`config.mk`:
```
export PLATFORM = ihp-sg13g2
export DESIGN_NAME = htif_responder
export DESIGN_NICKNAME = d
export VERILOG_FILES = /design/src/rtl/htif_responder.sv
export SDC_FILE = /design/constraint.sdc
export NUM_CORES = 1
export LEC_CHECK = 0
export BUFFER_PORTS_ARGS = -buffer_cell sg13g2_buf_4
export CORE_UTILIZATION = 37
export CTS_BUF_LIST = sg13g2_buf_2 sg13g2_buf_4 sg13g2_buf_8
export DETAILED_ROUTE_END_ITERATION = 8
export MAX_ROUTING_LAYER = Metal4
export SYNTH_ARGS = -nofsm -noshare
export SYNTH_HDL_FRONTEND = slang
export SYNTH_SLANG_ARGS = --single-unit
```
`constraint.sdc`:
```
create_clock -name clock -period 1.3 [get_ports clock]
set_input_delay 0.26 -clock clock [delete_from_list [all_inputs] [get_ports clock]]
set_output_delay 0.26 -clock clock [all_outputs]
set_load 0.01 [all_outputs]
```
`src/rtl/htif_responder.sv`:
```
// Host-target interface responder: holds tohost/fromhost, decodes tohost commands
// into program exit or console putchar, and acknowledges putchar through fromhost.
module htif_responder (
   input  logic        clock,
   input  logic        reset,
   input  logic        req_valid,
   output logic        req_ready,
   input  logic        req_write,
   input  logic [3:0]  req_addr,
   input  logic [63:0] req_wdata,
   output logic        resp_valid,
   output logic [63:0] resp_rdata,
   output logic        cons_valid,
   input  logic        cons_ready,
   output logic [7:0]  cons_data,
   output logic        exit_valid,
   output logic [46:0] exit_code,
   output logic        halted,
   output logic        bad_cmd
);

   typedef enum logic [2:0] {
      S_IDLE,
      S_DECODE,
      S_CONS,
      S_ACK,
      S_HALT
   } state_t;

   localparam logic [3:0]  ADDR_TOHOST   = 4'h0;
   localparam logic [3:0]  ADDR_FROMHOST = 4'h8;
   localparam logic [63:0] PUTCHAR_ACK   = {8'h01, 8'h01, 48'h0};

   state_t      r_state;
   state_t      w_state_nxt;
   logic [63:0] r_tohost;
   logic [63:0] r_fromhost;
   logic        r_resp_valid;
   logic [63:0] r_resp_rdata;
   logic        r_cons_valid;
   logic [7:0]  r_cons_data;
   logic        r_exit_valid;
   logic [46:0] r_exit_code;
   logic        r_halted;
   logic        r_bad_cmd;

   logic [63:0] w_tohost_nxt;
   logic [63:0] w_fromhost_nxt;
   logic        w_cons_valid_nxt;
   logic [7:0]  w_cons_data_nxt;
   logic        w_exit_valid_nxt;
   logic [46:0] w_exit_code_nxt;
   logic        w_halted_nxt;
   logic        w_bad_cmd_nxt;
   logic [63:0] w_resp_rdata_nxt;

   logic        w_ready;
   logic        w_accept;
   logic        w_wr_tohost;
   logic        w_wr_fromhost;
   logic [7:0]  w_dev;
   logic [7:0]  w_cmd;
   logic [47:0] w_payload;

   assign w_dev     = r_tohost[63:56];
   assign w_cmd     = r_tohost[55:48];
   assign w_payload = r_tohost[47:0];

   // ACK only lets the core in to clear fromhost; everything else waits.
   always_comb begin
      w_ready = 1'b0;
      case (r_state)
         S_IDLE, S_HALT: w_ready = 1'b1;
         S_ACK:          w_ready = (req_addr == ADDR_FROMHOST) && req_write;
         default:        w_ready = 1'b0;
      endcase
   end

   assign req_ready     = reset && w_ready;
   assign w_accept      = req_valid && req_ready;
   assign w_wr_tohost   = w_accept && req_write && (req_addr == ADDR_TOHOST);
   assign w_wr_fromhost = w_accept && req_write && (req_addr == ADDR_FROMHOST);

   always_comb begin
      w_resp_rdata_nxt = 64'h0;
      if (w_accept && !req_write) begin
         case (req_addr)
            ADDR_TOHOST:   w_resp_rdata_nxt = r_tohost;
            ADDR_FROMHOST: w_resp_rdata_nxt = r_fromhost;
            default:       w_resp_rdata_nxt = 64'h0;
         endcase
      end
   end

   always_comb begin
      w_state_nxt      = r_state;
      w_tohost_nxt     = r_tohost;
      w_fromhost_nxt   = r_fromhost;
      w_cons_valid_nxt = r_cons_valid;
      w_cons_data_nxt  = r_cons_data;
      w_exit_valid_nxt = 1'b0;
      w_exit_code_nxt  = r_exit_code;
      w_halted_nxt     = r_halted;
      w_bad_cmd_nxt    = 1'b0;

      if (w_wr_fromhost) begin
         w_fromhost_nxt = req_wdata;
      end

      case (r_state)
         S_IDLE: begin
            if (w_wr_tohost) begin
               w_tohost_nxt = req_wdata;
               if (req_wdata != 64'h0) begin
                  w_state_nxt = S_DECODE;
               end
            end
         end
         S_DECODE: begin
            if ((w_dev == 8'h00) && (w_cmd == 8'h00) && w_payload[0]) begin
               w_exit_valid_nxt = 1'b1;
               w_exit_code_nxt  = w_payload[47:1];
               w_halted_nxt     = 1'b1;
               w_tohost_nxt     = 64'h0;
               w_state_nxt      = S_HALT;
            end else if ((w_dev == 8'h01) && (w_cmd == 8'h01)) begin
               w_cons_valid_nxt = 1'b1;
               w_cons_data_nxt  = w_payload[7:0];
               w_state_nxt      = S_CONS;
            end else begin
               w_bad_cmd_nxt = 1'b1;
               w_tohost_nxt  = 64'h0;
               w_state_nxt   = S_IDLE;
            end
         end
         S_CONS: begin
            if (cons_ready) begin
               w_cons_valid_nxt = 1'b0;
               w_tohost_nxt     = 64'h0;
               w_state_nxt      = S_ACK;
            end
         end
         S_ACK: begin
            // A core write this cycle owns fromhost; the ack retries next cycle.
            if (!w_wr_fromhost && (r_fromhost == 64'h0)) begin
               w_fromhost_nxt = PUTCHAR_ACK;
               w_state_nxt    = S_IDLE;
            end
         end
         S_HALT: begin
            w_state_nxt = S_HALT;
         end
         default: begin
            w_state_nxt = S_IDLE;
         end
      endcase
   end

   always_ff @(posedge clock) begin
      if (!reset) begin
         r_state      <= S_IDLE;
         r_tohost     <= 64'h0;
         r_fromhost   <= 64'h0;
         r_resp_valid <= 1'b0;
         r_resp_rdata <= 64'h0;
         r_cons_valid <= 1'b0;
         r_cons_data  <= 8'h0;
         r_exit_valid <= 1'b0;
         r_exit_code  <= 47'h0;
         r_halted     <= 1'b0;
         r_bad_cmd    <= 1'b0;
      end else begin
         r_state      <= w_state_nxt;
         r_tohost     <= w_tohost_nxt;
         r_fromhost   <= w_fromhost_nxt;
         r_resp_valid <= w_accept;
         r_resp_rdata <= w_resp_rdata_nxt;
         r_cons_valid <= w_cons_valid_nxt;
         r_cons_data  <= w_cons_data_nxt;
         r_exit_valid <= w_exit_valid_nxt;
         r_exit_code  <= w_exit_code_nxt;
         r_halted     <= w_halted_nxt;
         r_bad_cmd    <= w_bad_cmd_nxt;
      end
   end

   assign resp_valid = r_resp_valid;
   assign resp_rdata = r_resp_rdata;
   assign cons_valid = r_cons_valid;
   assign cons_data  = r_cons_data;
   assign exit_valid = r_exit_valid;
   assign exit_code  = r_exit_code;
   assign halted     = r_halted;
   assign bad_cmd    = r_bad_cmd;

endmodule
```
==> Word-level counts from Yosys, hierarchy flattened <==
Cells that the tools add are included.
{ "word_totals": {"reg_bits": 255, "input_bits": 73} }
{ "classes": {"bitwise": 3, "n_eq_ne": 14, "mux": 23, "n_reduce_logical": 30} }
{ "ops": {"columns": ["cell", "n"], "rows": [
  ["2-to-1 mux 64 bit", 7],
  ["one-hot mux 64 bit (3 select lines)", 1],
  ["one-hot mux 64 bit (2 select lines)", 1],
  ["logical NOT 64 bit", 1],
  ["nonzero test 64 bit", 1],
  ["== test 8 x 1 -> 1 bit (second input constant)", 2],
  ["logical NOT 8 bit", 2],
  ["2-to-1 mux 3 bit", 5],
  ["one-hot mux 3 bit (5 select lines)", 1],
  ["inequality test 2 bit (second input constant)", 6],
  ["AND reduction 4 bit", 3],
  ["logical AND 1 bit", 11],
  ["== test 3 x 2 -> 1 bit (second input constant)", 2],
  ["AND reduction 2 bit", 3],
  ["2-to-1 mux 1 bit", 5],
  ["== test 4 bit (second input constant)", 1],
  ["logical NOT 4 bit", 1],
  ["one-hot mux 1 bit (2 select lines)", 2],
  ["== test 3 x 1 -> 1 bit (second input constant)", 1],
  ["== test 3 bit (second input constant)", 1],
  ["logical NOT 3 bit", 1],
  ["inequality test 3 bit (second input constant)", 1],
  ["NOT 1 bit", 3],
  ["AND reduction 3 bit", 1],
  ["6 further kinds", 7]
]} }

==> Logic depth before layout (Yosys ltp) <==
Gate-level depths: netlist (run 1).
{ "logic_depth": {"depth_word": 11, "depth_mapped": 10} }

==> Worst setup path after synthesis (run 1) <==
No wires, ideal clock.
{ "synth_timing": {"path_type": "input-to-reg", "start": "in reset", "end": "reg r_tohost[52]", "path_stages": 9, "arrival_time_ps": 1063, "setup_ps": 127, "path_slack_ps": 110, "cell_sequence": "buf_8 nand3_1 nand2b_1 a221oi_1 buf_2 buf_8 buf_4 nand3_1 o21ai_1"} }
{ "synth_between": {"elab_chain_len": 6} }
{ "synth_lines": {"columns": ["item", "line", "text"], "rows": [
  ["from (decl)", "5", "input logic reset,"],
  ["logical AND 1 bit", "79", "assign req_ready = reset && w_ready;"],
  ["logical AND 1 bit", "80", "assign w_accept = req_valid && req_ready;"],
  ["logical AND 1 bit (2 in series)", "81", "assign w_wr_tohost = w_accept && req_write && (req_addr == ADDR_TOHOST);"],
  ["inequality test 2 bit (no source line)", null, null],
  ["AND reduction 4 bit (no source line)", null, null],
  ["to (signal assigned)", "174", "r_tohost <= w_tohost_nxt;"],
  ["to (decl)", "36", "logic [63:0] r_tohost;"]
]} }
Several ways; a longest one is shown, not always the timed one.
A chain may end at the register's enable or synchronous reset.

==> Worst setup path in the final report (run 1) <==
{ "layout_timing": {"start": "reg r_state[1]", "end": "out req_ready"} }
{ "layout_between": {"elab_chain_len": 4, "elab_cells_between_ends": 6} }
{ "layout_lines": {"columns": ["item", "line", "text"], "rows": [
  ["from (decl)", "34", "state_t r_state;"],
  ["from (signal assigned)", "173", "r_state <= w_state_nxt;"],
  ["== test 3 bit / logical NOT 3 bit (equally long branches)", "72", "case (r_state)"],
  ["OR reduction 2 bit", "72", null],
  ["one-hot mux 1 bit (2 select lines) (*)", "72", null],
  ["logical AND 1 bit (*)", "79", null],
  ["to (decl)", "7", "output logic req_ready,"]
]} }
Mark *: on every way between the ends. The rest lies on a longest branch, timed or not.

==> results of run 1 <==
[state kept, by name, indices dropped and copies added, names as in the netlist]
name	cells
r_tohost	64
cons_valid	1
exit_valid	1
r_fromhost	64
resp_rdata	64
resp_valid	1
halted	1
exit_code	47
cons_data	8
bad_cmd	1
r_state	3
[logic make-up after synthesis]
logic type             Yosys count  share of synthesized area
multiplexers                    56                     0.0495
AND/OR/NAND/NOR                460                      0.192
AO/OA/AOI/OAI                  208                     0.0982
flip-flops                     255                      0.608
other                            1                   0.000353
buffers and inverters          105                     0.0516
[report_power, final]
| group | switching, mW | internal (mW) |
|---|---|---|
| sequential | 0.00995 | 10.6 |
| combinational | 0.357 | 0.248 |
| clock | 1.94 | 2.33 |
[routing by layer]
layer	part of all wire	routed length (um)
Metal2	0.53	26100
Metal3	0.44	21800
Metal4	0.024	1160
Metal5	0	0
[cells in the mapped netlist (all sizes together), types with 2 or more instances]
cell | instances | area share
and4 | 3 | 0.0021
and2 | 59 | 0.026
o21ai | 70 | 0.031
dfrbpq | 255 | 0.61
a21oi | 70 | 0.031
nand4 | 7 | 0.0037
nand2b | 4 | 0.0018
mux2 | 56 | 0.049
a22oi | 64 | 0.034
inv | 7 | 0.0019
nand2 | 134 | 0.048
nor3 | 5 | 0.0022
a21o | 3 | 0.0019
nor2 | 73 | 0.026
or2 | 2 | 0.00088
nand3 | 132 | 0.058
nor4 | 37 | 0.021
buf | 98 | 0.050
[tightest hold or removal path, cell delays in order]
cell and delay, ps:
buf_4 60, nand3_1 40, o21ai_1 40
[worst paths after layout]
check | slack, ps | endpoint | cells after the start
worst max-delay path | -160 | req_ready | 8
worst min-delay path | 150 | r_tohost[13] | 3
worst max register to register | -110 | resp_valid | 14
worst min register to register | 310 | r_tohost[44] | 2
[repair_timing]
action,CTS,global route
setup buffers,23,5
hold buffers,0,0
endpoints found under the hold margin,0,0
pin swaps,12,18
gates resized for setup,50,37
endpoints found under the setup margin,107,176
[cells in the final DEF (no fill, tap or decap), drive strengths merged, types with 2 or more instances in the layout]
| master | n |
|---|---|
| nand3 | 132 |
| and4 | 3 |
| tiehi | 255 |
| a22oi | 64 |
| a21oi | 70 |
| and2 | 59 |
| nor3 | 5 |
| nor4 | 37 |
| buf | 531 |
| nand2b | 4 |
| inv | 8 |
| nand2 | 134 |
| nand4 | 7 |
| or2 | 2 |
| a21o | 3 |
| mux2 | 56 |
| nor2 | 73 |
| dfrbpq | 255 |
| o21ai | 70 |
[area by class of cell]
type / count / area [um2]
clock buffer: 41 / 967
clock inverter: 1 / 5.44
fill: 2959 / 25200
inverter: 7 / 38.1
multi-input combinational: 724 / 7090
sequential: 255 / 12500
tie: 255 / 1850
timing repair buffer: 490 / 6560
[through the flow]
step / util / hold slack (ps) / instance area, um2
floorplan: - / 282 / 22400
global placement: 0.499 / 285 / 27100
detailed placement: 0.499 / 303 / 27100
CTS: 0.529 / 123 / 28700
global route: 0.535 / 122 / 29000
finish: 0.535 / 150 / 29000
==> metrics.txt, run 1 <==
VDD IR-drop max 18.2 mV; critical path cell sequence buf_8 -> nor2b_2 -> and2_2 -> nand3_1 -> and2_2 -> buf_1 -> nor2_2 -> buf_8; CTS sink count 255; clk slew on worst S/H paths 40 ps; mapped cell area 20500 um2; PnR worst setup slack -156 ps; Die ar. 73200 um2; GP Congestion 0.651; max-slew violations 0; Clock Skew 12.2 ps; Routed WL per cell 27.7 um; # IOs 198; CP bufs+invs 3; crit path launch type flip-flop; CTS H-tree depth 3; unique cell type count in the Yosys netlist 29; part of the cycle the worst path needs 1.12; Cells after Synth 1085; Metal3 Use GR 0.141; Crit-path slowest cell dfrbpq_2; DR iter-0 viols 583; largest net degree at the start of global routing 9; Pleak 1780 nW; WL final 49100 um; Initial Util 0.379; failing checks setup timing; Syn-to-layout area delta 41.2%; CP max FO 3; CP top delay family simple AND/OR/NAND/NOR gates; RSZ-0062 raised after global routing true; Final TNS setup -1750 ps; Synthesis Warnings 1; endpoints failing hold 0; PortBufs 197; max incr delay on CP 210 ps; Die Wd 271 um; deepest clock path buffer count 3; Worst Setup SP r_state[1]; clk root buf buf_8; GR Util Metal2 0.214; Final Power 15.5 mW; worst r2r src r_state[1]; worst relative slew slack 0.893; Hold Path Class input pin to flip-flop; initial antenna violation count 0; Worst-Margin Slew 269 ps; first-pass GRT wire length 73500 um; Final ANT Viol Nets 0; Hold Path Origin req_wdata[13]; Setup CP Type flip-flop to output pin; Post-DP HPWL 39500 um; row count 61; Placed Cells incl. Taps 1705; total CTS buffers 41; Worst EP arrival 1200 ps; non-filler instance count after layout 1773; # diodes 0; Avg Inst Size Synth 18.9 um2; pwr/cell area 535 nW/um2; register bit total from synthesis 255; total congestion overflow 0; DP Worst Slack -317 ps; later-pin clock latency in the skew report 280 ps; final worst path period need 1460 ps; post-synthesis sequential area ratio 0.608; CTS tree built; drt via density 5.40; DRC 0; most used routing layer Metal2; First-pass DRT Iterations 4; Core ar. 54200 um2; Vias 9581; vias in the first global route 10200; dominant synthesized flop cell dfrbpq_1; Metal4 Use GR 0.00135; die height 271 um; fraction of layout cells with a size suffix above 1 0.221; final setup fails 78; # nets final 1847; fmax 687 MHz; All-Layer GR Usage 0.120; outcome complete, but fails checks; TAP cells 0; Max-cap violations 0; crit end category output pin; pins over their fanout limit 0; required time of the critical path 1040 ps
No activity file was read; power rests on OpenSTA's default activity.
==> run 2: changes to the inputs <==
- CTS_BUF_LIST: sg13g2_buf_2 sg13g2_buf_4 sg13g2_buf_8 -> default
==> run 2 against run 1 <==
The run still ends with setup timing unresolved. Fmax increased by 0.80%. Clock skew decreased by 5.3 ps. Via count is 1.5% higher. Global-route usage hardly changed. Cell area up 3.7%. Combinational power increased by 2%. Total power is 13% higher. Core utilization increased by 2.0 points. Sequential cell count is the same. Clock power rose by 48%. Critical path type unchanged. Highest routed layer unchanged.
==> metrics.txt, run 2 (synthesis results as in run 1) <==
Metal3 WL 21900 um; outcome complete, but fails checks; Core ar. 54200 um2; All-Layer GR Usage 0.120; commonest non-fill, non-tap cells in the layout tiehi, dfrbpq_1, buf_4; Worst EP arrival 1180 ps; part of the cycle the worst path needs 1.11; die height 271 um; R2R setup slack -120 ps; CP max FO 3; DRC 0; Setup CP Type flip-flop to output pin; wl on Metal2 26100 um; Worst-Margin Slew 273 ps; fraction of layout cells with a size suffix above 1 0.226; Initial Util 0.379; FF-to-FF path depth 11; fmax 692 MHz; CTS sink count 255; PortBufs 197; Clock Skew 6.92 ps; Vias 9727; Metal4 WL post-DR 1420 um; design area 30100 um2; # nets final 1859; non-filler instance count after layout 1785; total CTS buffers 41; endpoints failing hold 0; Pleak 1760 nW; TAP cells 0; # IOs 198; VDD IR-drop max 10.7 mV; row count 61; Final ANT Viol Nets 0; CTS hold repair buffers 0; Routed WL per cell 27.7 um; GP Congestion 0.651; clk root buf buf_8; final setup fails 83; First-pass DRT Iterations 5; Final Power 17.6 mW; later-pin clock latency in the skew report 290 ps; pwr/cell area 585 nW/um2; Placed Cells incl. Taps 1705; largest net degree at the start of global routing 9; FF-to-FF End r_tohost[32]; failing checks setup timing; worst relative slew slack 0.891; max-slew violations 0; Hold Path Class input pin to flip-flop; CTS tree built; worst r2r src r_state[1]; drt via density 5.45; deepest clock path buffer count 3; first-pass GRT wire length 73500 um; RSZ-0062 raised after global routing true; Die Wd 271 um; PnR worst setup slack -145 ps; commonest non-fill, non-tap cell in the layout tiehi; crit end category output pin; vias in the first global route 10300; hold path cells 3; CTS H-tree depth 3; Max-cap violations 0; Setup crit end req_ready; Syn-to-layout area delta 46.5%; total congestion overflow 0; required time of the critical path 1040 ps; initial antenna violation count 0; DR iter-0 viols 466; Hold WS 142 ps; Worst Setup SP r_state[1]; clk slew on worst S/H paths 30 ps; FILL cells 2844; Die ar. 73200 um2; pins over their fanout limit 0; Post-Place Cell Area 27100 um2; WL final 49400 um; crit path launch type flip-flop; # diodes 0; final worst path period need 1440 ps; Post-DP HPWL 39500 um
==> run 2: what timing repair did <==
| item | in CTS | in global routing |
|---|---|---|
| gates resized for setup | 49 | 68 |
| pin swaps | 25 | 41 |
| endpoints found under the setup margin | 107 | 166 |
| setup buffers | 25 | 15 |
| hold endpoints to repair | 0 | 0 |
==> run 2: critical path, stage by stage (launching register included) <==
cell	delay [ps]
dfrbpq_2	200
buf_8	70
nor2b_2	100
and2_2	130
nand3_1	70
and2_2	110
buf_2	70
nor2_2	60
buf_8	80
==> run 2: where the power goes <==
part	switching, mW	internal, mW	total [mW]
registers	0.00992	10.7	10.7
clock network	2.25	4.08	6.33
logic	0.361	0.259	0.620
total	2.62	15.0	17.6
==> run 2: final cells by class <==
class / count / area, um2 / share of cell area
flip-flops and latches: 255 / 12500 / 0.416
multi-input cells: 724 / 7080 / 0.235
repair buffers: 502 / 6950 / 0.231
tie cells: 255 / 1850 / 0.0615
clock buffers: 41 / 1660 / 0.0553
inverters: 7 / 38.1 / 0.00127
clock inverters: 1 / 5.44 / 0.000181
==> run 2: stage by stage <==
stage	utilization	worst slack [ps]	TNS (ps)
after floorplan	-	110	0
after global placement	0.499	-242	-24110
after detailed placement	0.499	-317	-31260
after CTS	0.542	-74.8	-649
after global routing	0.555	-211	-14680
final	0.555	-145	-2420
==> run 2: layer usage <==
| metal | GRT usage | share of wire | vias to the layer above |
|---|---|---|---|
| Metal4 | 0.00199 | 0.029 | 0 |
| Metal3 | 0.140 | 0.44 | 202 |
| Metal2 | 0.214 | 0.53 | 4352 |
| Metal1 | - | - | 5173 |
| Metal5 | - | 0 | - |
==> run 2: worst min path at each step <==
stage / from / end / slack, ps
after floorplan: r_tohost[10] / r_tohost[10] / 280
after global placement: cons_valid / cons_valid / 290
after detailed placement: r_tohost[34] / r_tohost[34] / 300
after CTS: req_wdata[26] / r_tohost[26] / 110
after global routing: req_wdata[22] / r_tohost[22] / 110
final: req_wdata[24] / r_tohost[24] / 140
==> run 3: changes to the inputs <==
- CORE_UTILIZATION: 37 -> 56
- PLACE_DENSITY: default -> 0.82
- SETUP_SLACK_MARGIN: default -> 0.3
- TNS_END_PERCENT: default -> 10
==> run 3 against run 2 <==
The flow still finishes with violations (setup timing). Wire length grew 8.2%. Sequential power is essentially flat. Worst hold slack gained 5.3 ps.
==> metrics.txt, run 3 (synthesis results as in run 1) <==
outcome complete, but fails checks; failing checks setup timing; Die ar. 51300 um2; All-Layer GR Usage 0.171; Sw Ratio 0.150; CTS hold repair buffers 0; fmax 722 MHz; die height 227 um; Sw Pwr 2.65 mW; drt via density 6.21; total CTS buffers 41; Die Wd 227 um; Max-cap violations 0; # nets final 1813; commonest non-fill, non-tap cell in the layout tiehi; Initial Util 0.569; CTS sink count 255; Post-DP HPWL 37600 um; clk root buf buf_8; initial antenna violation count 0; PnR worst setup slack -85.0 ps; CP bufs+invs 2; max-slew violations 0; Final Power 17.7 mW; Clk pwr share 0.358; Core ar. 36100 um2; Int Pwr 15.0 mW; FILL cells 1128; CTS H-tree depth 3; DR iter-0 viols 950; Metal4 WL post-DR 4520 um; Routed WL per cell 30.7 um; total congestion overflow 0; max incr delay on CP 250 ps; Clock Skew 10.2 ps; final worst path period need 1380 ps; CP top delay family simple AND/OR/NAND/NOR gates; CTS tree built; # diodes 0; final setup fails 57; Setup CP Type flip-flop to flip-flop; critical path cell sequence nor4_1 -> buf_1 -> nand4_1 -> nor4_2 -> buf_2 -> nand3_1 -> a21oi_1; Metal3 WL 21400 um; storage element area 12500 um2; crit end category flip-flop; vias in the first global route 10200; crit path launch type flip-flop; Worst-Margin Slew 307 ps; DRC 0; pins over their fanout limit 0; wl on Metal2 27500 um; Hold Path Class input pin to flip-flop; First-pass DRT Iterations 5; TAP cells 0; Syn-to-layout area delta 48.1%; Final ANT Viol Nets 0; RSZ-0062 raised after global routing true; PortBufs 197; post-layout util 0.842; Vias 10800; clk slew on worst S/H paths 30 ps; Crit-path slowest cell nor4_1; Flop pwr share 0.605; GP Congestion 0.686; Worst EP arrival 1550 ps; pwr/cell area 580 nW/um2; first-pass GRT wire length 74200 um; largest net degree at the start of global routing 9; Pleak 669 nW; # IOs 198; row count 50; R2R setup slack -80 ps; commonest non-fill, non-tap cells in the layout tiehi, dfrbpq_1, buf_4; worst relative slew slack 0.878; Multi-input gate area 7500 um2; VDD IR-drop max 16.4 mV; fraction of layout cells with a size suffix above 1 0.286; WL final 53400 um; required time of the critical path 1470 ps; part of the cycle the worst path needs 1.07; deepest clock path buffer count 3; endpoints failing hold 0; combinational power share 0.037; later-pin clock latency in the skew report 300 ps; CP max FO 3
[run 3: changes by cell type in the layout (fill, tap and decap cells not counted), sizes merged]
cell / previous run / this run
buf: 543 / 497
[run 3: worst register-to-register path, stage by stage (launching register included)]
cell and delay, ps:
dfrbpq_1 200, nor4_1 250, buf_1 150, nand4_1 200
nor4_2 140, buf_2 120, nand3_1 120, a21oi_1 100
[run 3: path summary, 6_finish.rpt]
kind	to	cells after the start	from
worst min register to register	cons_valid	2	cons_valid
worst max-delay path	r_fromhost[56]	7	r_fromhost[36]
worst min-delay path	r_tohost[5]	3	req_wdata[5]
worst max register to register	r_fromhost[56]	7	r_fromhost[36]
[run 3: what timing repair did]
action / CTS / global route
setup buffers: 9 / 14
setup endpoints to repair: 254 / 256
pin swaps: 42 / 94
gates resized for setup: 87 / 154
[run 3: final cells by class]
class	instances	area share
flip-flops and latches	255	0.411
multi-input cells	724	0.247
repair buffers	456	0.225
tie cells	255	0.0608
clock buffers	41	0.0547
inverters	7	0.00125
clock inverters	1	0.000179
[run 3: power by group through the flow]
stage          Clock (mW)  Sequential, mW  Combinational (mW)
6_report             6.33            10.7               0.653
5_1_grt              6.61            10.7               0.700
4_1_cts              6.31            10.7               0.567
3_5_place_dp            0            10.8               0.545
3_3_place_gp            0            10.8               0.536
2_1_floorplan           0            10.8               0.227
[run 3: stage by stage]
step	hold WS [ps]	std cells	area [um2]	TNS (ps)	setup slack (ps)
6_report	147	1739	30400	-1420	-85.0
5_1_grt	116	1739	30400	-5670	-152
4_1_cts	123	1725	29300	-206	-66.4
3_5_place_dp	292	1674	26800	-15750	-208
3_3_place_gp	281	1674	26800	-11140	-159
2_1_floorplan	282	1339	22500	0	147
[run 3: layer usage]
layer / track usage / share of wire
Metal2: 0.321 / 0.51
Metal3: 0.181 / 0.40
Metal4: 0.00956 / 0.085
Metal5: - / 0
